<file path="src/rtl/video_chain_pkg.sv">
// Shared definitions for the video effect routing chain: source codes,
// sequencer FSM states and the source legality check. Also used by the multi-mux.
package video_chain_pkg;

    typedef logic [2:0] src_t;

    localparam src_t SRC_BASE       = 3'd0;
    localparam src_t SRC_CRUSH      = 3'd1;
    localparam src_t SRC_DISTORTION = 3'd2;
    localparam src_t SRC_FILTER     = 3'd3;
    localparam src_t SRC_REVERB     = 3'd4;

    // Hop count after which a walk is abandoned (loop detection fires first).
    localparam logic [2:0] MAX_STEPS = 3'd5;

    typedef enum logic [1:0] {
        ST_IDLE   = 2'd0,
        ST_WALK   = 2'd1,
        ST_COMMIT = 2'd2,
        ST_REJECT = 2'd3
    } chain_state_t;

    // Codes above REVERB do not name any source.
    function automatic logic is_legal_src(input src_t s);
        return (s <= SRC_REVERB);
    endfunction

endpackage

</file>
<file path="src/rtl/video_chain_sequencer.sv">
// Per-frame routing sequencer: snapshots the raw selects on new_frame, walks
// the chain from the output back to base, and either commits a validated
// select set (with active-stage mask and total latency) or rejects it and
// holds the previous frame's configuration.
module video_chain_sequencer
    import video_chain_pkg::*;
#(
    parameter int CRUSH_LATENCY      = 2,
    parameter int DISTORTION_LATENCY = 3,
    parameter int FILTER_LATENCY     = 6,
    parameter int REVERB_LATENCY     = 0,
    parameter int LAT_WIDTH          = 6
) (
    input  logic                 clk_pixel,
    input  logic                 rst,
    input  logic                 new_frame,
    input  logic [2:0]           output_src_in,
    input  logic [2:0]           crush_src_in,
    input  logic [2:0]           distortion_src_in,
    input  logic [2:0]           filter_src_in,
    input  logic [2:0]           reverb_src_in,
    input  logic [2:0]           delay_src_in,
    output logic [2:0]           output_src,
    output logic [2:0]           crush_src,
    output logic [2:0]           distortion_src,
    output logic [2:0]           filter_src,
    output logic [2:0]           reverb_src,
    output logic [2:0]           delay_src,
    output logic [3:0]           stage_active,
    output logic [LAT_WIDTH-1:0] chain_latency,
    output logic                 cfg_update,
    output logic                 cfg_error,
    output logic [7:0]           error_count
);

    // Pipeline depth of each effect stage; base and illegal codes add nothing.
    function automatic logic [LAT_WIDTH-1:0] stage_latency(input src_t s);
        case (s)
            SRC_CRUSH:      stage_latency = LAT_WIDTH'(CRUSH_LATENCY);
            SRC_DISTORTION: stage_latency = LAT_WIDTH'(DISTORTION_LATENCY);
            SRC_FILTER:     stage_latency = LAT_WIDTH'(FILTER_LATENCY);
            SRC_REVERB:     stage_latency = LAT_WIDTH'(REVERB_LATENCY);
            default:        stage_latency = '0;
        endcase
    endfunction

    chain_state_t state_q, state_d;

    src_t sh_output_q, sh_output_d, sh_crush_q, sh_crush_d, sh_dist_q, sh_dist_d;
    src_t sh_filter_q, sh_filter_d, sh_reverb_q, sh_reverb_d, sh_delay_q, sh_delay_d;

    src_t                 cur_q, cur_d;
    logic [3:0]           visited_q, visited_d;
    logic [LAT_WIDTH-1:0] lat_acc_q, lat_acc_d;
    logic [2:0]           steps_q, steps_d;

    src_t output_src_q, output_src_d, crush_src_q, crush_src_d, dist_src_q, dist_src_d;
    src_t filter_src_q, filter_src_d, reverb_src_q, reverb_src_d, delay_src_q, delay_src_d;
    logic [3:0]           stage_active_q, stage_active_d;
    logic [LAT_WIDTH-1:0] chain_latency_q, chain_latency_d;
    logic                 cfg_update_q, cfg_update_d;
    logic                 cfg_error_q, cfg_error_d;
    logic [7:0]           error_count_q, error_count_d;

    // visited bit i corresponds to source code i+1 (crush..reverb)
    logic [1:0]         stage_idx_s;
    logic [LAT_WIDTH:0] hop_sum_s;
    src_t               next_src_s;

    assign stage_idx_s = 2'(cur_q - SRC_CRUSH);
    assign hop_sum_s   = {1'b0, lat_acc_q} + {1'b0, stage_latency(cur_q)};

    // Source feeding the stage currently being visited, taken from the snapshot.
    always_comb begin
        next_src_s = SRC_BASE;
        case (cur_q)
            SRC_CRUSH:      next_src_s = sh_crush_q;
            SRC_DISTORTION: next_src_s = sh_dist_q;
            SRC_FILTER:     next_src_s = sh_filter_q;
            SRC_REVERB:     next_src_s = sh_reverb_q;
            default:        next_src_s = SRC_BASE;
        endcase
    end

    // State and all datapath/output registers, synchronous reset.
    always_ff @(posedge clk_pixel) begin
        if (rst) begin
            state_q         <= ST_IDLE;
            sh_output_q     <= SRC_BASE;
            sh_crush_q      <= SRC_BASE;
            sh_dist_q       <= SRC_BASE;
            sh_filter_q     <= SRC_BASE;
            sh_reverb_q     <= SRC_BASE;
            sh_delay_q      <= SRC_BASE;
            cur_q           <= SRC_BASE;
            visited_q       <= 4'd0;
            lat_acc_q       <= '0;
            steps_q         <= 3'd0;
            output_src_q    <= SRC_BASE;
            crush_src_q     <= SRC_BASE;
            dist_src_q      <= SRC_BASE;
            filter_src_q    <= SRC_BASE;
            reverb_src_q    <= SRC_BASE;
            delay_src_q     <= SRC_BASE;
            stage_active_q  <= 4'd0;
            chain_latency_q <= '0;
            cfg_update_q    <= 1'b0;
            cfg_error_q     <= 1'b0;
            error_count_q   <= 8'd0;
        end else begin
            state_q         <= state_d;
            sh_output_q     <= sh_output_d;
            sh_crush_q      <= sh_crush_d;
            sh_dist_q       <= sh_dist_d;
            sh_filter_q     <= sh_filter_d;
            sh_reverb_q     <= sh_reverb_d;
            sh_delay_q      <= sh_delay_d;
            cur_q           <= cur_d;
            visited_q       <= visited_d;
            lat_acc_q       <= lat_acc_d;
            steps_q         <= steps_d;
            output_src_q    <= output_src_d;
            crush_src_q     <= crush_src_d;
            dist_src_q      <= dist_src_d;
            filter_src_q    <= filter_src_d;
            reverb_src_q    <= reverb_src_d;
            delay_src_q     <= delay_src_d;
            stage_active_q  <= stage_active_d;
            chain_latency_q <= chain_latency_d;
            cfg_update_q    <= cfg_update_d;
            cfg_error_q     <= cfg_error_d;
            error_count_q   <= error_count_d;
        end
    end

    // Next-state: one hop per WALK cycle until base, a bad code, or a loop.
    always_comb begin
        state_d = state_q;
        case (state_q)
            ST_IDLE: begin
                if (new_frame) state_d = ST_WALK;
                else           state_d = ST_IDLE;
            end
            ST_WALK: begin
                if (!is_legal_src(sh_delay_q))      state_d = ST_REJECT;
                else if (cur_q == SRC_BASE)         state_d = ST_COMMIT;
                else if (!is_legal_src(cur_q))      state_d = ST_REJECT;
                else if (visited_q[stage_idx_s])    state_d = ST_REJECT;
                else if (steps_q >= MAX_STEPS)      state_d = ST_REJECT;
                else                                state_d = ST_WALK;
            end
            ST_COMMIT: state_d = ST_IDLE;
            ST_REJECT: state_d = ST_IDLE;
            default:   state_d = ST_IDLE;
        endcase
    end

    // Snapshot, walk bookkeeping, and commit/reject updates of the outputs.
    always_comb begin
        sh_output_d     = sh_output_q;
        sh_crush_d      = sh_crush_q;
        sh_dist_d       = sh_dist_q;
        sh_filter_d     = sh_filter_q;
        sh_reverb_d     = sh_reverb_q;
        sh_delay_d      = sh_delay_q;
        cur_d           = cur_q;
        visited_d       = visited_q;
        lat_acc_d       = lat_acc_q;
        steps_d         = steps_q;
        output_src_d    = output_src_q;
        crush_src_d     = crush_src_q;
        dist_src_d      = dist_src_q;
        filter_src_d    = filter_src_q;
        reverb_src_d    = reverb_src_q;
        delay_src_d     = delay_src_q;
        stage_active_d  = stage_active_q;
        chain_latency_d = chain_latency_q;
        cfg_update_d    = 1'b0;
        cfg_error_d     = 1'b0;
        error_count_d   = error_count_q;
        case (state_q)
            ST_IDLE: begin
                if (new_frame) begin
                    sh_output_d = output_src_in;
                    sh_crush_d  = crush_src_in;
                    sh_dist_d   = distortion_src_in;
                    sh_filter_d = filter_src_in;
                    sh_reverb_d = reverb_src_in;
                    sh_delay_d  = delay_src_in;
                    cur_d       = output_src_in;
                    visited_d   = 4'd0;
                    lat_acc_d   = '0;
                    steps_d     = 3'd0;
                end else begin
                    cur_d = cur_q;
                end
            end
            ST_WALK: begin
                if (state_d == ST_WALK) begin
                    visited_d[stage_idx_s] = 1'b1;
                    lat_acc_d = hop_sum_s[LAT_WIDTH] ? '1 : hop_sum_s[LAT_WIDTH-1:0];
                    cur_d     = next_src_s;
                    steps_d   = steps_q + 3'd1;
                end else begin
                    cur_d = cur_q;
                end
            end
            ST_COMMIT: begin
                // Unused stages are parked on base so they never see stale routing.
                output_src_d    = sh_output_q;
                delay_src_d     = sh_delay_q;
                crush_src_d     = visited_q[0] ? sh_crush_q  : SRC_BASE;
                dist_src_d      = visited_q[1] ? sh_dist_q   : SRC_BASE;
                filter_src_d    = visited_q[2] ? sh_filter_q : SRC_BASE;
                reverb_src_d    = visited_q[3] ? sh_reverb_q : SRC_BASE;
                stage_active_d  = visited_q;
                chain_latency_d = lat_acc_q;
                cfg_update_d    = 1'b1;
            end
            ST_REJECT: begin
                cfg_error_d = 1'b1;
                if (error_count_q != 8'hFF) error_count_d = error_count_q + 8'd1;
                else                        error_count_d = error_count_q;
            end
            default: begin
                cfg_update_d = 1'b0;
            end
        endcase
    end

    assign output_src     = output_src_q;
    assign crush_src      = crush_src_q;
    assign distortion_src = dist_src_q;
    assign filter_src     = filter_src_q;
    assign reverb_src     = reverb_src_q;
    assign delay_src      = delay_src_q;
    assign stage_active   = stage_active_q;
    assign chain_latency  = chain_latency_q;
    assign cfg_update     = cfg_update_q;
    assign cfg_error      = cfg_error_q;
    assign error_count    = error_count_q;

endmodule

</file>
<file path="config.mk">
export PLATFORM = ihp-sg13g2
export DESIGN_NAME = video_chain_sequencer
export DESIGN_NICKNAME = d
export VERILOG_FILES = /design/src/rtl/video_chain_pkg.sv /design/src/rtl/video_chain_sequencer.sv
export SDC_FILE = /design/constraint.sdc
export NUM_CORES = 1
export LEC_CHECK = 0
export BUFFER_PORTS_ARGS = -buffer_cell sg13g2_buf_2
export CAP_MARGIN = 40
export CORE_MARGIN = 20
export CORE_UTILIZATION = 56
export CTS_CLUSTER_DIAMETER = 30
export CTS_CLUSTER_SIZE = 8
export DETAILED_ROUTE_END_ITERATION = 8
export PLACE_DENSITY = 0.81
export SYNTH_ARGS = -nofsm -noshare
export SYNTH_HDL_FRONTEND = slang
export SYNTH_SLANG_ARGS = --single-unit
</file>
<file path="constraint.sdc">
create_clock -name clk_pixel -period 1.5 [get_ports clk_pixel]
set_input_delay 0.075 -clock clk_pixel [delete_from_list [all_inputs] [get_ports clk_pixel]]
set_output_delay 0.075 -clock clk_pixel [all_outputs]
set_load 0.05 [all_outputs]
</file>
<file path="ihp-sg13g2_excerpts/config.mk">
# Excerpt of ihp-sg13g2/config.mk
# A value set with ?= is a default, which the design's own settings replace.
export DONT_USE_CELLS += \
sg13g2_lgcp_1 \
sg13g2_sighold \
sg13g2_slgcp_1 \
sg13g2_dfrbp_2
export IO_PLACER_V ?= Metal2
export IO_PLACER_H ?= Metal3
export MIN_ROUTING_LAYER    ?= Metal2
export MAX_ROUTING_LAYER    ?= Metal5
</file>
<file path="ihp-sg13g2_excerpts/tech.lef">
# Excerpt of ihp-sg13g2/lef/sg13g2_tech.lef
LAYER Metal1
  TYPE ROUTING ;
  DIRECTION HORIZONTAL ;
  PITCH 0.42 ;
  WIDTH 0.16 ;
END Metal1
LAYER Metal2
  TYPE ROUTING ;
  DIRECTION VERTICAL ;
  PITCH 0.48 ;
  WIDTH 0.20 ;
END Metal2
LAYER Metal3
  TYPE ROUTING ;
  DIRECTION HORIZONTAL ;
  PITCH 0.42 ;
  WIDTH 0.20 ;
END Metal3
LAYER Metal4
  TYPE ROUTING ;
  DIRECTION VERTICAL ;
  PITCH 0.48 ;
  WIDTH 0.20 ;
END Metal4
LAYER Metal5
  TYPE ROUTING ;
  DIRECTION HORIZONTAL ;
  PITCH 0.42 ;
  WIDTH 0.20 ;
END Metal5
# Excerpt of ihp-sg13g2/lef/sg13g2_stdcell.lef
SITE CoreSite
  CLASS CORE ;
  SIZE 0.48 BY 3.78 ;
END CoreSite
</file>
<file path="ihp-sg13g2_excerpts/setRC.tcl">
# Excerpt of ihp-sg13g2/setRC.tcl
# Resistance in kohm and capacitance in pF, per um of wire. Final timing uses extracted values instead.
set_layer_rc -layer Metal2 -resistance 2.53519E-03 -capacitance 1.69121E-04
set_layer_rc -layer Metal3 -resistance 1.54329E-03 -capacitance 1.82832E-04
set_layer_rc -layer Metal4 -resistance 6.31424E-04 -capacitance 1.66454E-04
set_layer_rc -layer Metal5 -resistance 6.84051E-04 -capacitance 8.57431E-05
set_wire_rc -signal -resistance 2.07259E-03 -capacitance 1.73072E-04
set_wire_rc -clock -resistance 2.48603E-03 -capacitance 1.44812E-04
</file>
<file path="ihp-sg13g2_excerpts/cells.lib">
/* Excerpt of the cell library that the flow read, with its values unchanged. It holds, for a
   selection of cell families, the type with the most instances after synthesis of the first run.
   Some cells of the worst setup path after synthesis of the first run are included. Some of that
   path's arcs have their delay table, with only the index points near the path's slews and loads.
   Of an arc's conditions, only those that set its delay on the path are kept. Further tables are
   examples, with their first few index points only. Everything else is left out. */
/* ihp-sg13g2/lib/sg13g2_stdcell_typ_1p20V_25C.lib */
library (sg13g2_stdcell_typ_1p20V_25C) {
  delay_model : table_lookup;
  capacitive_load_unit (1,pf);
  leakage_power_unit : "1pW";
  time_unit : "1ns";
  voltage_unit : "1V";
  nom_temperature : 25;
  nom_voltage : 1.2;
  operating_conditions (sg13g2_stdcell_typ_1p20V_25C) {
    process : 1;
    temperature : 25;
    voltage : 1.2;
  }
  power_lut_template (POWER_7x7ds1) {
    variable_1 : input_transition_time;
    variable_2 : total_output_net_capacitance;
  }
  lu_table_template (TIMING_DELAY_7x7ds1) {
    variable_1 : input_net_transition;
    variable_2 : total_output_net_capacitance;
  }
  power_lut_template (passive_POWER_7x1ds1) {
    variable_1 : input_transition_time;
  }
  cell (sg13g2_a21oi_1) {
    area : 9.072;
    cell_leakage_power : 114.477;
    pin (Y) {
      direction : "output";
      function : "!((A1*A2)+B1)";
    }
    pin (A1) {
      direction : "input";
      capacitance : 0.00301392;
    }
    pin (A2) {
      direction : "input";
      capacitance : 0.00304949;
    }
    pin (B1) {
      direction : "input";
      capacitance : 0.00287829;
    }
  }
  cell (sg13g2_and3_1) {
    area : 12.7008;
    pin (X) {
      direction : "output";
      function : "(A*B*C)";
      timing () {
        related_pin : "B";
        timing_sense : positive_unate;
        timing_type : combinational;
        cell_fall (TIMING_DELAY_7x7ds1) {
          index_1 ("0.0186, 0.0966, 0.174");
          index_2 ("0.001, 0.0234");
          values ( \
            "0.0656577, 0.1233", \
            "0.102498, 0.161188", \
            "0.126763, 0.187159" \
          );
        }
      }
    }
    pin (A) {
      direction : "input";
      capacitance : 0.00253572;
    }
    pin (B) {
      direction : "input";
      capacitance : 0.00251441;
    }
    pin (C) {
      direction : "input";
      capacitance : 0.00252248;
    }
  }
  cell (sg13g2_dfrbpq_1) {
    area : 48.9888;
    cell_leakage_power : 510.516;
    pin (Q) {
      direction : "output";
      function : "IQ";
      timing () {
        related_pin : "CLK";
        timing_sense : non_unate;
        timing_type : rising_edge;
        cell_fall (TIMING_DELAY_7x7ds1) {
          index_1 ("0.0186, 0.0966, 0.174");
          index_2 ("0.001, 0.0234");
          values ( \
            "0.154285, 0.209118", \
            "0.191894, 0.246853", \
            "0.217177, 0.272107" \
          );
        }
      }
    }
    pin (CLK) {
      direction : "input";
      capacitance : 0.00276968;
      internal_power () {
        rise_power (passive_POWER_7x1ds1) {
          index_1 ("0.0186, 0.0966");
          values ( \
            "0.0110468, 0.0106605" \
          );
        }
      }
    }
    pin (D) {
      direction : "input";
      capacitance : 0.00141962;
    }
    pin (RESET_B) {
      direction : "input";
      capacitance : 0.00508666;
    }
    ff (IQ,IQN) {
      clear : "RESET_B'";
      clocked_on : "CLK";
      next_state : "D";
    }
  }
  cell (sg13g2_mux2_1) {
    area : 18.144;
    pin (X) {
      direction : "output";
      function : "(!S*A0)+(S*A1)";
      timing () {
        related_pin : "S";
        timing_sense : negative_unate;
        timing_type : combinational;
        when : "(A0 * !A1)";
        cell_fall (TIMING_DELAY_7x7ds1) {
          index_1 ("0.0966, 0.174, 0.3294");
          index_2 ("0.001, 0.0234");
          values ( \
            "0.171992, 0.237997", \
            "0.193266, 0.259153", \
            "0.223782, 0.289763" \
          );
        }
      }
    }
    pin (A0) {
      direction : "input";
      capacitance : 0.00278055;
    }
    pin (A1) {
      direction : "input";
      capacitance : 0.00288461;
    }
    pin (S) {
      direction : "input";
      capacitance : 0.00505031;
    }
  }
  cell (sg13g2_nand2_1) {
    area : 7.2576;
    cell_leakage_power : 81.2456;
    pin (Y) {
      direction : "output";
      function : "!(A*B)";
      internal_power () {
        related_pin : "B";
        rise_power (POWER_7x7ds1) {
          index_1 ("0.0186, 0.0966");
          index_2 ("0.001, 0.0234, 0.039");
          values ( \
            "0.00191815, 0.00206323, 0.00203896", \
            "0.00176814, 0.00192937, 0.00193448" \
          );
        }
      }
    }
    pin (A) {
      direction : "input";
      capacitance : 0.00288593;
    }
    pin (B) {
      direction : "input";
      capacitance : 0.00297812;
    }
  }
  cell (sg13g2_nor2_2) {
    area : 10.8864;
    pin (Y) {
      direction : "output";
      function : "!(A+B)";
      timing () {
        related_pin : "B";
        timing_sense : negative_unate;
        timing_type : combinational;
        cell_rise (TIMING_DELAY_7x7ds1) {
          index_1 ("0.0186, 0.0966, 0.174");
          index_2 ("0.001, 0.0234");
          values ( \
            "0.0310609, 0.0993172", \
            "0.0515849, 0.133242", \
            "0.062146, 0.161613" \
          );
        }
      }
    }
    pin (A) {
      direction : "input";
      capacitance : 0.00580332;
    }
    pin (B) {
      direction : "input";
      capacitance : 0.00560432;
    }
  }
  cell (sg13g2_o21ai_1) {
    area : 9.072;
    cell_leakage_power : 126.64;
    pin (Y) {
      direction : "output";
      function : "!((A1+A2)*B1)";
      timing () {
        related_pin : "A1";
        timing_sense : negative_unate;
        timing_type : combinational;
        cell_rise (TIMING_DELAY_7x7ds1) {
          index_1 ("0.0186, 0.0966");
          index_2 ("0.001, 0.0234");
          values ( \
            "0.0668415, 0.223627", \
            "0.0953483, 0.256032" \
          );
        }
      }
    }
    pin (A1) {
      direction : "input";
      capacitance : 0.00337155;
    }
    pin (A2) {
      direction : "input";
      capacitance : 0.0033406;
    }
    pin (B1) {
      direction : "input";
      capacitance : 0.00320963;
    }
  }
}
</file>
Word-level counts from Yosys, hierarchy flattened:

Index checks and enable logic that the tools add are counted.

* input bits: 21
* word-level logic and storage cells: 83
* bits in registers: 74
* output and inout port bits: 38

* equal/unequal tests: 11
* multiplexer cells: 32
* add/sub/neg operators: 4
* reductions and logical operators: 8
* bitwise logic cells: 1
* magnitude comparators: 5

Operators with widths (number)
* $mux W3: 8
* $mux W6: 3
* $pmux W3 S2: 2
* $pmux W3 S4: 1
* $pmux W6 S2: 1
* $mux W2: 5
* $pmux W3 S3: 1
* $add A8 B1 Y8 const B: 1
* $mux W4: 2
* $ne A8 B8 Y1 const B: 1
* $pmux W4 S2: 1
* $add A6 B6 Y7: 1
* $eq A3 B2 Y1 const B: 2
* $le A3 B3 Y1 const B: 2
* $pmux W2 S3: 1
* $mux W1: 5
* $eq A2 B1 Y1 const B: 2
* $eq A2 B2 Y1 const B: 2
* $ne A2 B2 Y1 const B: 2
* $or A4 B4 Y4: 1
* $reduce_and A2 Y1: 2
* $add A3 B1 Y3 const B: 1
* $eq A3 B1 Y1 const B: 1
* $eq A3 B3 Y1 const B: 1
* other kinds (12): 12

Logic depth before layout (Yosys ltp):

Gate-level depths: netlist of the first run.

* word-level depth: 11
* depth in mapped cells: 8
* mapped depth without buffers: 6

Least setup slack after synthesis of the first run:

OpenSTA, ideal clock, no wires.

* path kind: reg-to-reg
* start: reg cur_q[1]
* end: reg lat_acc_q[1]
* data required time: 1.372 ns
* clock period less this slack: 1.145 ns
* library setup time: 0.128 ns
* path slack: 0.355 ns
* arrival: 1.017 ns
* cell stages (with the launch flop): 9
* path buffers: 2
* path through: dfrbpq_1 -> buf_8 -> nor2_2 -> mux2_1 -> and3_1 -> buf_8 -> o21ai_1 -> a21oi_1 -> o21ai_1

* cells in the longest elaborated chain, start to end: 11
* elaborated cells on any way between the ends: 21
* those cells by class: 2 x add/sub; 1 x order compare; 5 x eq/ne; 11 x mux; 2 x reduce/logical

Ends and longest elaborated chain
* start, declared: RTL line video_chain_sequencer.sv:52 `src_t cur_q, cur_d;`
* start signal, assigned: RTL line video_chain_sequencer.sv:118 `cur_q <= cur_d;`
* $sub A2 B1 Y2: RTL line video_chain_sequencer.sv:70 `assign stage_idx_s = 2'(cur_q - SRC_CRUSH);`
* $bmux W1 S2: RTL line video_chain_sequencer.sv:148 `else if (visited_q[stage_idx_s]) state_d = ST_REJECT;`
* $mux W1 (implied by the code): RTL line video_chain_sequencer.sv:148
* $mux W2: RTL line video_chain_sequencer.sv:148
* $mux W2: RTL line video_chain_sequencer.sv:147 `else if (!is_legal_src(cur_q)) state_d = ST_REJECT;`
* $mux W2: RTL line video_chain_sequencer.sv:146 `else if (cur_q == SRC_BASE) state_d = ST_COMMIT;`
* $mux W2: RTL line video_chain_sequencer.sv:145 `if (!is_legal_src(sh_delay_q)) state_d = ST_REJECT;`
* $pmux W2 S3: RTL line video_chain_sequencer.sv:139 `case (state_q)`
* $eq A2 B1 Y1: RTL line video_chain_sequencer.sv:199 `if (state_d == ST_WALK) begin`
* $ne A2 B2 Y1 (no source line)
* $reduce_and A3 Y1 (no source line)
* end signal, assigned: RTL line video_chain_sequencer.sv:120 `lat_acc_q <= lat_acc_d;`
* end, declared: RTL line video_chain_sequencer.sv:54 `logic [LAT_WIDTH-1:0] lat_acc_q, lat_acc_d;`

Parallel ways exist; a longest one is shown, timed or not. The select of a mux whose other input is x is not followed.
A chain may end at the register's enable or synchronous reset.

Final worst setup path of the first run:

* start: reg cur_q[0]
* end: reg cur_q[2]

* cells in the longest elaborated chain, start to end: 11
* elaborated cells on any way between the ends: 20
* those cells by class: 1 x add/sub; 1 x order compare; 6 x eq/ne; 10 x mux; 2 x reduce/logical

Ends and longest elaborated chain (RTL line)
* $sub A2 B1 Y2: video_chain_sequencer.sv:70
* $bmux W1 S2: video_chain_sequencer.sv:148
* $mux W1 (implied by the code): video_chain_sequencer.sv:148
* $mux W2: video_chain_sequencer.sv:148
* $mux W2: video_chain_sequencer.sv:147
* $mux W2: video_chain_sequencer.sv:146
* $mux W2: video_chain_sequencer.sv:145
* $pmux W2 S3: video_chain_sequencer.sv:139
* $eq A2 B1 Y1: video_chain_sequencer.sv:199
* $ne A2 B2 Y1 (no source line)
* $reduce_and A3 Y1 (no source line)

Parallel ways exist; a longest one is shown, timed or not. The select of a mux whose other input is x is not followed.

Cells and area after synthesis of the first run, for the excerpt's cell types:

Instances and area
* nand2_1: number 92, area 667.7 um2
* dfrbpq_1: number 74, area 3625.2 um2
* a21oi_1: number 58, area 526.2 um2
* o21ai_1: number 23, area 208.7 um2
* mux2_1: number 5, area 90.7 um2
* and3_1: number 3, area 38.1 um2
* nor2_2: number 2, area 21.8 um2
* other types (22): number 137, area 1242.6 um2
* all cells: number 394, area 6420.9 um2

Worst setup path after synthesis of the first run, arc by arc:

OpenSTA, ideal clock, no wires.

* path kind: reg-to-reg
* launch clock arrival: 0.0000 ns

Arcs
* dfrbpq_1: timing arc CLK -> Q, transitions rise -> fall, slew at the input 0.0000 ns, fanout 1, load capacitance 0.0084 pF, cell delay 0.1635 ns, arrival at the output 0.1635 ns
* buf_8: timing arc A -> X, transitions fall -> fall, slew at the input 0.0358 ns, fanout 7, load capacitance 0.0247 pF, cell delay 0.0796 ns, arrival at the output 0.2431 ns
* nor2_2: timing arc B -> Y, transitions fall -> rise, slew at the input 0.0254 ns, fanout 6, load capacitance 0.0205 pF, cell delay 0.0932 ns, arrival at the output 0.3362 ns
* mux2_1: timing arc S -> X, transitions rise -> fall, slew at the input 0.1042 ns, fanout 2, load capacitance 0.0049 pF, cell delay 0.1857 ns, arrival at the output 0.5219 ns
* and3_1: timing arc B -> X, transitions fall -> fall, slew at the input 0.0412 ns, fanout 1, load capacitance 0.0084 pF, cell delay 0.0955 ns, arrival at the output 0.6174 ns
* buf_8: timing arc A -> X, transitions fall -> fall, slew at the input 0.0387 ns, fanout 9, load capacitance 0.0287 pF, cell delay 0.0824 ns, arrival at the output 0.6999 ns
* o21ai_1: timing arc A1 -> Y, transitions fall -> rise, slew at the input 0.0269 ns, fanout 5, load capacitance 0.0157 pF, cell delay 0.1732 ns, arrival at the output 0.8731 ns
* a21oi_1: timing arc B1 -> Y, transitions rise -> fall, slew at the input 0.1894 ns, fanout 1, load capacitance 0.0032 pF, cell delay 0.0670 ns, arrival at the output 0.9401 ns
* o21ai_1: timing arc A2 -> Y, transitions fall -> rise, slew at the input 0.0598 ns, fanout 1, load capacitance 0.0014 pF, cell delay 0.0770 ns, arrival at the output 1.0171 ns

* arrival: 1.0171 ns
* data required time: 1.3721 ns
* path slack: 0.3550 ns

==> results.json, run 1 <==
{
  "status": "finished with violations",
  "violations": "fanout limit",
  "max_cap_violations": 0,
  "period_share": 0.880,
  "pre_cts_ws_ns": 0.209,
  "p_leak_nw": 207,
  "gr-total-overflow": 0,
  "crit_fanout": 7,
  "maxSlewHeadroom": 0.848,
  "worstHoldEndpoint": "state_q[0]",
  "cp.required_ns": 1.69,
  "ys_warn_count": 1,
  "power_density_nw_per_um2": 538,
  "min_from": "new_frame",
  "crit_arrival_ns": 1.51,
  "io_buffers": 58,
  "clk_path_buf_depth": 2,
  "dieArea_um2": 21600,
  "antenna_found_initial": 0,
  "metal2_length_um": 7100,
  "grt_first_pass_wirelength_um": 20800,
  "synthCells": 394,
  "dp_hpwl_um": 9950,
  "yosysUniqueCellTypes": 29,
  "clk_pin_slew_ns": 0.03,
  "synth_top_cells_by_area": "dfrbpq_1 (56%), nand2_1 (10%), a21oi_1 (8.2%)",
  "core-area_um2": 10900,
  "drive_gt1_frac": 0.138,
  "crit_type": "reg -> reg",
  "grt_pass1_vias": 3211,
  "viasPerCell": 5.62,
  "postSynthRegisterBits": 74,
  "start_util": 0.590,
  "finalSetupViolCount": 0,
  "die_w_um": 147,
  "hold_slack_ns": 0.162,
  "wl_metal3_um": 5360,
  "firstDrtPassIters": 4,
  "synthFlopType": "dfrbpq_1",
  "rsz0062_at_grt": "false",
  "irDropWorstVdd_uv": 16600,
  "syn_area_per_cell_um2": 16.3,
  "wl_um": 13200,
  "synth_common_cells": "nand2_1 (92), dfrbpq_1 (74), a21oi_1 (58), nor2_1 (23), o21ai_1 (23)",
  "ys_seq_area_frac": 0.565,
  "synth_top_area_frac": 0.565,
  "wire_per_inst_um": 22.8,
  "io_pins": 59,
  "n_tap_cell": 0,
  "grtUsageTotal": 0.0854,
  "yosysMostFrequentCell": "nand2_1",
  "holdCritPathClass": "in -> reg",
  "cts_sinks": 74,
  "reg2reg_slack_ns": 0.18,
  "cts_setup_buffers": 0,
  "worst_slack_ns": 0.180,
  "htreeDepth": 4,
  "cts_root_buffer": "buf_4",
  "fmax_mhz": 758,
  "grt_max_degree": 17,
  "utilization": 0.760,
  "fin_worst_skew_ns": 0.00631,
  "drv_slew": 0,
  "tns_ns": 0,
  "tritoncts": "built",
  "cts_resized": 0,
  "tightest_slew_ns": 0.380,
  "cp-start-kind": "register",
  "vias": 3246,
  "reg2reg_from": "cur_q[0]",
  "netlist_area_um2": 6420,
  "synthToLayoutAreaGrowth_pct": 28.8,
  "fp-row-count": 27,
  "fin_crit_ns": 1.32,
  "diodes": 0,
  "drc": 0,
  "stdcell_count": 578,
  "synth_top_cell_by_area": "dfrbpq_1",
  "die_y_um": 147,
  "timing_hold_violations_final": 0,
  "place.gp.congestion": 0.497,
  "route.metal4.wl_um": 686,
  "fill_cells": 484,
  "cts-buffers-inserted": 17,
  "r2r-end": "cur_q[2]",
  "r2r_cells": 6,
  "placedCellCount": 536,
  "whs_path_depth": 5,
  "insertion_delay_ns": 0.33,
  "drv_fanout": 1,
  "ant_nets": 0,
  "nets": 595,
  "drtIter0Drc": 209,
  "end_kind": "register"
}
==> what timing repair did <==
item / CTS / global route
hold buffers: 19 / 0
endpoints found under the hold margin: 19 / 0
setup endpoints to repair: 0 / 0
==> routing by layer <==
layer / vias up / global-route usage / part of all wire
Metal5: - / 0 / 0
Metal1: 1681 / - / -
Metal4: 0 / 0.00364 / 0.052
Metal2: 1446 / 0.228 / 0.54
Metal3: 119 / 0.123 / 0.41
==> stage by stage <==
step | instance area [µm²] | power [mW]
finish | 8270 | 4.45
floorplan | 6950 | 3.01
global route | 8270 | 4.58
global placement | 7540 | 3.08
CTS | 8270 | 4.46
detailed placement | 7540 | 3.09
==> state kept, by name (all words and copies together) (netlist names) <==
register	flops
steps_q	3
sh_filter_q	3
cur_q	3
chain_latency	6
state_q	2
error_count	8
sh_delay_q	3
distortion_src	3
crush_src	3
cfg_error	1
output_src	3
stage_active	4
reverb_src	3
delay_src	3
lat_acc_q	6
cfg_update	1
sh_crush_q	3
sh_dist_q	3
sh_reverb_q	3
sh_output_q	3
filter_src	3
visited_q	4
==> final cells by class <==
class	instances	area, µm²	share of cell area
clock inverters	6	32.7	0.00395
flip-flops and latches	74	3630	0.438
inverters	13	70.8	0.00856
tie cells	74	537	0.0649
repair buffers	112	1110	0.134
clock buffers	17	392	0.0474
multi-input cells	282	2500	0.303
==> cells by family (layout without fill, tap and decap cells) <==
| kind of cell | Yosys count | count (layout) | share of synthesized area |
|---|---|---|---|
| compound gates | 94 | 94 | 0.138 |
| xor+xnor | 6 | 6 | 0.0136 |
| buf+inv | 37 | 148 | 0.0446 |
| flops | 74 | 74 | 0.565 |
| mux | 5 | 5 | 0.0141 |
| other cells | 1 | 74 | 0.00113 |
| simple gates | 177 | 177 | 0.224 |
==> worst max-delay path by stage <==
stage	start	slack, ns	endpoint
after floorplan	cur_q[1]	0.36	lat_acc_q[1]
after global placement	sh_delay_q[0]	0.27	lat_acc_q[0]
after detailed placement	sh_delay_q[1]	0.21	lat_acc_q[0]
after CTS	sh_delay_q[1]	0.20	lat_acc_q[0]
after global routing	cur_q[1]	0.08	lat_acc_q[1]
final	cur_q[0]	0.18	cur_q[2]
==> power by group <==
group | total, mW | internal, mW | switching [mW]
Combinational | 0.332 | 0.128 | 0.204
Clock | 1.34 | 0.815 | 0.522
Sequential | 2.78 | 2.74 | 0.0368
==> worst max-delay path, cell delays in order (launching register included) <==
cell,delay (ns)
dfrbpq_1,0.25
buf_1,0.20
nor2b_1,0.26
a22oi_1,0.14
o21ai_1,0.11
nand3_1,0.11
a21oi_1,0.11
==> placed cells by master, fill, tap and decap left out, types with 8 or more instances in the layout <==
master | synthesis | final
a21oi_1 | 58 | 58
a22oi_1 | 8 | 8
buf_1 | 20 | 32
buf_2 | 1 | 60
buf_8 | 2 | 17
dfrbpq_1 | 74 | 74
dlygate4sd3_1 | 0 | 19
inv_1 | 13 | 19
nand2_1 | 92 | 92
nand3_1 | 21 | 21
nor2_1 | 23 | 23
nor2b_1 | 10 | 10
o21ai_1 | 23 | 23
tiehi | 1 | 74
Power figures use the tool's default switching activity.
==> run 2, diff against run 1 <==
--- a/config.mk
+++ b/config.mk
@@ -8,11 +8,12 @@
 export BUFFER_PORTS_ARGS = -buffer_cell sg13g2_buf_2
 export CAP_MARGIN = 40
 export CORE_MARGIN = 20
-export CORE_UTILIZATION = 56
+export CORE_UTILIZATION = 51
 export CTS_CLUSTER_DIAMETER = 30
 export CTS_CLUSTER_SIZE = 8
 export DETAILED_ROUTE_END_ITERATION = 8
-export PLACE_DENSITY = 0.81
+export PLACE_DENSITY = 0.78
+export SLEW_MARGIN = 20
 export SYNTH_ARGS = -nofsm -noshare
 export SYNTH_HDL_FRONTEND = slang
 export SYNTH_SLANG_ARGS = --single-unit
==> constraint.sdc (replaced) <==
create_clock -name clk_pixel -period 1.14 [get_ports clk_pixel]
set_input_delay 0.057 -clock clk_pixel [delete_from_list [all_inputs] [get_ports clk_pixel]]
set_output_delay 0.057 -clock clk_pixel [all_outputs]
set_load 0.05 [all_outputs]
==> run 2 against run 1 <==
The run ends with fanout limit, setup timing unresolved. Worst hold slack got worse by 0.12 ns. Routed wire length increased by 3.0%. Sequential power increased by 31%. Non-clock buffer count increased by 40. Via count increased by 3.5%. Total power increased by 34%. Critical path type unchanged. Critical endpoint is now lat_acc_q[5].
==> results.json, run 2 (synthesis results as in run 1) <==
{
  "fmax_mhz": 856,
  "rsz0062_at_grt": "true",
  "end_kind": "register",
  "tns_ns": -0.128,
  "crit_arrival_ns": 1.39,
  "die_y_um": 152,
  "cp.required_ns": 1.36,
  "drv_slew": 0,
  "place.gp.congestion": 0.542,
  "die_w_um": 152,
  "drtIter0Drc": 195,
  "crit_fanout": 6,
  "clk_path_buf_depth": 2,
  "io_pins": 59,
  "viasPerCell": 5.43,
  "largest_reg_flops": 8,
  "power_density_nw_per_um2": 682,
  "irDropWorstVdd_uv": 14800,
  "grt_max_degree": 17,
  "timing_hold_violations_final": 0,
  "insertion_delay_ns": 0.33,
  "finalSetupViolCount": 7,
  "max_cap_violations": 0,
  "fin_worst_skew_ns": 0.00503,
  "reg2reg_from": "cur_q[0]",
  "cts-buffers-inserted": 17,
  "antenna_found_initial": 0,
  "wire_per_inst_um": 21.9,
  "drive_gt1_frac": 0.180,
  "firstDrtPassIters": 4,
  "placed_area_um2": 7810,
  "grt_pass1_vias": 3281,
  "diodes": 0,
  "holdCritPathClass": "in -> reg",
  "start_util": 0.542,
  "design_area_um2": 8700,
  "dieArea_um2": 23200,
  "grtUsageTotal": 0.0788,
  "drv_fanout": 1,
  "violations": "fanout limit, setup timing",
  "min_from": "rst",
  "crit_type": "reg -> reg",
  "io_buffers": 58,
  "whs_path_depth": 5,
  "clk_pin_slew_ns": 0.03,
  "maxSlewHeadroom": 0.910,
  "period_share": 1.03,
  "wl_um": 13500,
  "core-area_um2": 11800,
  "gr-total-overflow": 0,
  "power_mw": 5.94,
  "cp-start-kind": "register",
  "dp_hpwl_um": 10200,
  "tightest_slew_ns": 0.226,
  "nets": 635,
  "worstHoldEndpoint": "state_q[1]",
  "synthToLayoutAreaGrowth_pct": 35.5,
  "reg2reg_slack_ns": -0.03,
  "final_cell_mix": "nand2_1 (92), tiehi (74), dfrbpq_1 (71)",
  "htreeDepth": 4,
  "metal2_length_um": 7150,
  "r2r_cells": 9,
  "cts_sinks": 74,
  "grt_first_pass_wirelength_um": 20800,
  "final_common_cell": "nand2_1",
  "status": "finished with violations",
  "p_leak_nw": 250,
  "wl_metal3_um": 5900,
  "worst_slack_ns": -0.0287,
  "fp-row-count": 28,
  "cts_root_buffer": "buf_4",
  "n_tap_cell": 0,
  "fin_crit_ns": 1.17,
  "hold_slack_ns": 0.0424,
  "r2r-end": "lat_acc_q[5]",
  "ant_nets": 0,
  "route.metal4.wl_um": 483,
  "tritoncts": "built",
  "vias": 3358,
  "drc": 0
}
## run 2: changes by cell type in the layout (fill, tap and decap cells not counted), moves of 4 or more
cell / previous run / this run
buf_1: 32 / 60
buf_2: 60 / 69
a21oi_1: 58 / 54
a21oi_2: 0 / 4
## run 2: through the flow
stage          utilization  instances  setup WS, ns
6_report             0.735        618       -0.0287
5_1_grt              0.735        618       -0.0708
4_1_cts              0.722        609       -0.0149
3_5_place_dp         0.660        566       -0.0633
3_3_place_gp         0.660        566       -0.0139
2_1_floorplan            -        467       0.00254
## run 2: where the power goes
group	internal, mW	switching (mW)
combinational	0.226	0.300
clock	1.07	0.692
sequential	3.61	0.0397
total	4.91	1.03
## run 2: timing repair
| action | CTS | global route |
|---|---|---|
| endpoints found under the hold margin | 18 | 0 |
| endpoints found under the setup margin | 9 | 22 |
| resized for setup | 4 | 19 |
| pin swaps | 2 | 15 |
| hold buffers | 18 | 0 |
| setup buffers | 2 | 9 |
## run 2: worst max-delay path: stages (launching register included)
cell	delay (ns)
dfrbpq_2	0.21
buf_8	0.09
o21ai_1	0.15
a21oi_2	0.10
o21ai_1	0.16
buf_2	0.13
buf_1	0.08
nor2_2	0.03
a22oi_1	0.07
inv_1	0.04
## run 2: how the worst max path moves through the flow
stage              from            to  slack (ns)
5_1_grt        cur_q[0]  lat_acc_q[5]       -0.07
2_1_floorplan  cur_q[1]  lat_acc_q[1]       0.003
6_report       cur_q[0]  lat_acc_q[5]       -0.03
3_5_place_dp   cur_q[1]  lat_acc_q[4]       -0.06
3_3_place_gp   cur_q[2]  lat_acc_q[0]       -0.01
4_1_cts        cur_q[0]  lat_acc_q[4]       -0.01
## run 2: final cells by class
type                    count  area (µm²)
inverters                  13        70.8
clock buffers              17         392
tie cells                  74         537
clock inverters             6        32.7
repair buffers            152        1460
multi-input cells         282        2580
flip-flops and latches     74        3630
fillers                   527        3130
## run 2: routing by layer
metal / share of wire / up-vias / global-route usage
Metal1: - / 1762 / -
Metal2: 0.53 / 1500 / 0.200
Metal3: 0.44 / 94 / 0.123
Metal4: 0.036 / 2 / 0.00138
Metal5: 0.00044 / - / 0
==> run 3, diff against run 2 <==
--- a/config.mk
+++ b/config.mk
@@ -13,6 +13,7 @@
 export CTS_CLUSTER_SIZE = 8
 export DETAILED_ROUTE_END_ITERATION = 8
 export PLACE_DENSITY = 0.78
+export RECOVER_POWER = 50
 export SLEW_MARGIN = 20
 export SYNTH_ARGS = -nofsm -noshare
 export SYNTH_HDL_FRONTEND = slang
==> run 3 against run 2 <==
The run still ends with fanout limit, setup timing unresolved. Via count about the same. Routed wire length is 0.50% lower. Final area down 0.79%. Non-clock buffer count stayed put. Sequential power barely moved. Maximum frequency is 0.17% lower. Utilization fell by 0.58 points. Critical path depth decreased by 2. Global-route usage is the same. Register-to-register slack about the same. Die area unchanged. Critical path type unchanged. Largest cell class unchanged. Highest routed layer unchanged.
==> results.json, run 3 (synthesis results as in run 1) <==
{
  "status": "finished with violations",
  "violations": "fanout limit, setup timing",
  "synthToLayoutAreaGrowth_pct": 34.5,
  "tightest_slew_ns": 0.230,
  "die_w_um": 152,
  "cts-buffers-inserted": 17,
  "grt_max_degree": 17,
  "final_common_cell": "buf_1",
  "end_kind": "register",
  "fp-row-count": 28,
  "ant_nets": 0,
  "drv_slew": 0,
  "viasPerCell": 5.43,
  "maxSlewHeadroom": 0.908,
  "largest_reg_flops": 8,
  "cp-start-kind": "register",
  "grt_first_pass_wirelength_um": 20800,
  "grt_pass1_vias": 3281,
  "vias": 3357,
  "wl_um": 13500,
  "nets": 635,
  "dieArea_um2": 23200,
  "holdCritPathClass": "in -> reg",
  "wire_per_inst_um": 21.8,
  "timing_hold_violations_final": 0,
  "n_tap_cell": 0,
  "max_cap_violations": 0,
  "utilization": 0.729,
  "irDropWorstVdd_uv": 17700,
  "period_share": 1.03,
  "io_buffers": 58,
  "cts_sinks": 74,
  "grtUsageTotal": 0.0788,
  "cts_root_buffer": "buf_4",
  "fill_cells": 549,
  "crit_type": "reg -> reg",
  "fin_worst_skew_ns": 0.00489,
  "crit_arrival_ns": 1.38,
  "clk_pin_slew_ns": 0.03,
  "drive_gt1_frac": 0.118,
  "start_util": 0.542,
  "drc": 0,
  "place.gp.congestion": 0.542,
  "fmax_mhz": 854,
  "insertion_delay_ns": 0.33,
  "diodes": 0,
  "final_cell_mix": "buf_1 (98), nand2_1 (92), tiehi (74)",
  "core-area_um2": 11800,
  "crit_fanout": 6,
  "gr-total-overflow": 0,
  "firstDrtPassIters": 4,
  "io_pins": 59,
  "power_density_nw_per_um2": 687,
  "rsz0062_at_grt": "true",
  "tritoncts": "built",
  "hold_slack_ns": 0.0416,
  "p_leak_nw": 248,
  "finalSetupViolCount": 8,
  "htreeDepth": 4,
  "worst_slack_ns": -0.0308,
  "fin_crit_ns": 1.17,
  "dp_hpwl_um": 10200,
  "clk_path_buf_depth": 2,
  "antenna_found_initial": 0,
  "die_y_um": 152,
  "drv_fanout": 1,
  "cp.required_ns": 1.35,
  "drtIter0Drc": 183
}
[run 3: worst paths after layout]
path,startpoint,endpoint,slack [ns],depth (start not counted)
setup / recovery,cur_q[0],lat_acc_q[0],-0.03,7
hold reg to reg,delay_src[0],delay_src[0],0.29,2
setup reg to reg,cur_q[0],lat_acc_q[0],-0.03,7
hold / removal,rst,state_q[1],0.04,5
[run 3: repair_timing]
item | 4_1_cts | 5_1_grt
setup buffers | 2 | 9
pin swaps | 2 | 15
setup endpoints to repair | 9 | 22
hold buffers | 18 | 0
endpoints found under the hold margin | 18 | 0
gates resized for setup | 4 | 19
[run 3: final cells by class]
class,count,area [µm²],share of cell area
inverters,13,70.8,0.00819
repair buffers,152,1400,0.162
multi-input cells,282,2580,0.298
flip-flops and latches,74,3630,0.420
clock buffers,17,392,0.0454
tie cells,74,537,0.0622
clock inverters,6,32.7,0.00378
[run 3: power by group]
group / total, mW / switching, mW / internal (mW)
Combinational: 0.525 / 0.300 / 0.225
Sequential: 3.65 / 0.0408 / 3.61
Clock: 1.76 / 0.685 / 1.07
[run 3: worst max-delay path, cell delays in order, from the launching register on]
cell and delay (ns):
dfrbpq_2 0.21, buf_2 0.10, nand3b_1 0.07, and3_1 0.13, and3_2 0.18, nor2_2 0.08
a221oi_1 0.16, nor2b_1 0.12
[run 3: metrics by stage]
stage / power, mW / std cells / cell area (µm²) / TNS (ns) / setup WS [ns]
2_1_floorplan: 3.96 / 467 / 6950 / 0 / 0.00254
3_3_place_gp: 4.11 / 566 / 7810 / -0.0169 / -0.0139
3_5_place_dp: 4.12 / 566 / 7810 / -0.234 / -0.0633
4_1_cts: 5.93 / 609 / 8550 / -0.0154 / -0.0149
5_1_grt: 6.12 / 618 / 8630 / -0.533 / -0.0708
6_report: 5.93 / 618 / 8630 / -0.120 / -0.0308
[run 3: layer usage]
metal,wire length (µm),share of wire,track usage
Metal2,7080,0.53,0.200
Metal3,5810,0.43,0.123
Metal4,522,0.039,0.00138
Metal5,60,0.0045,0
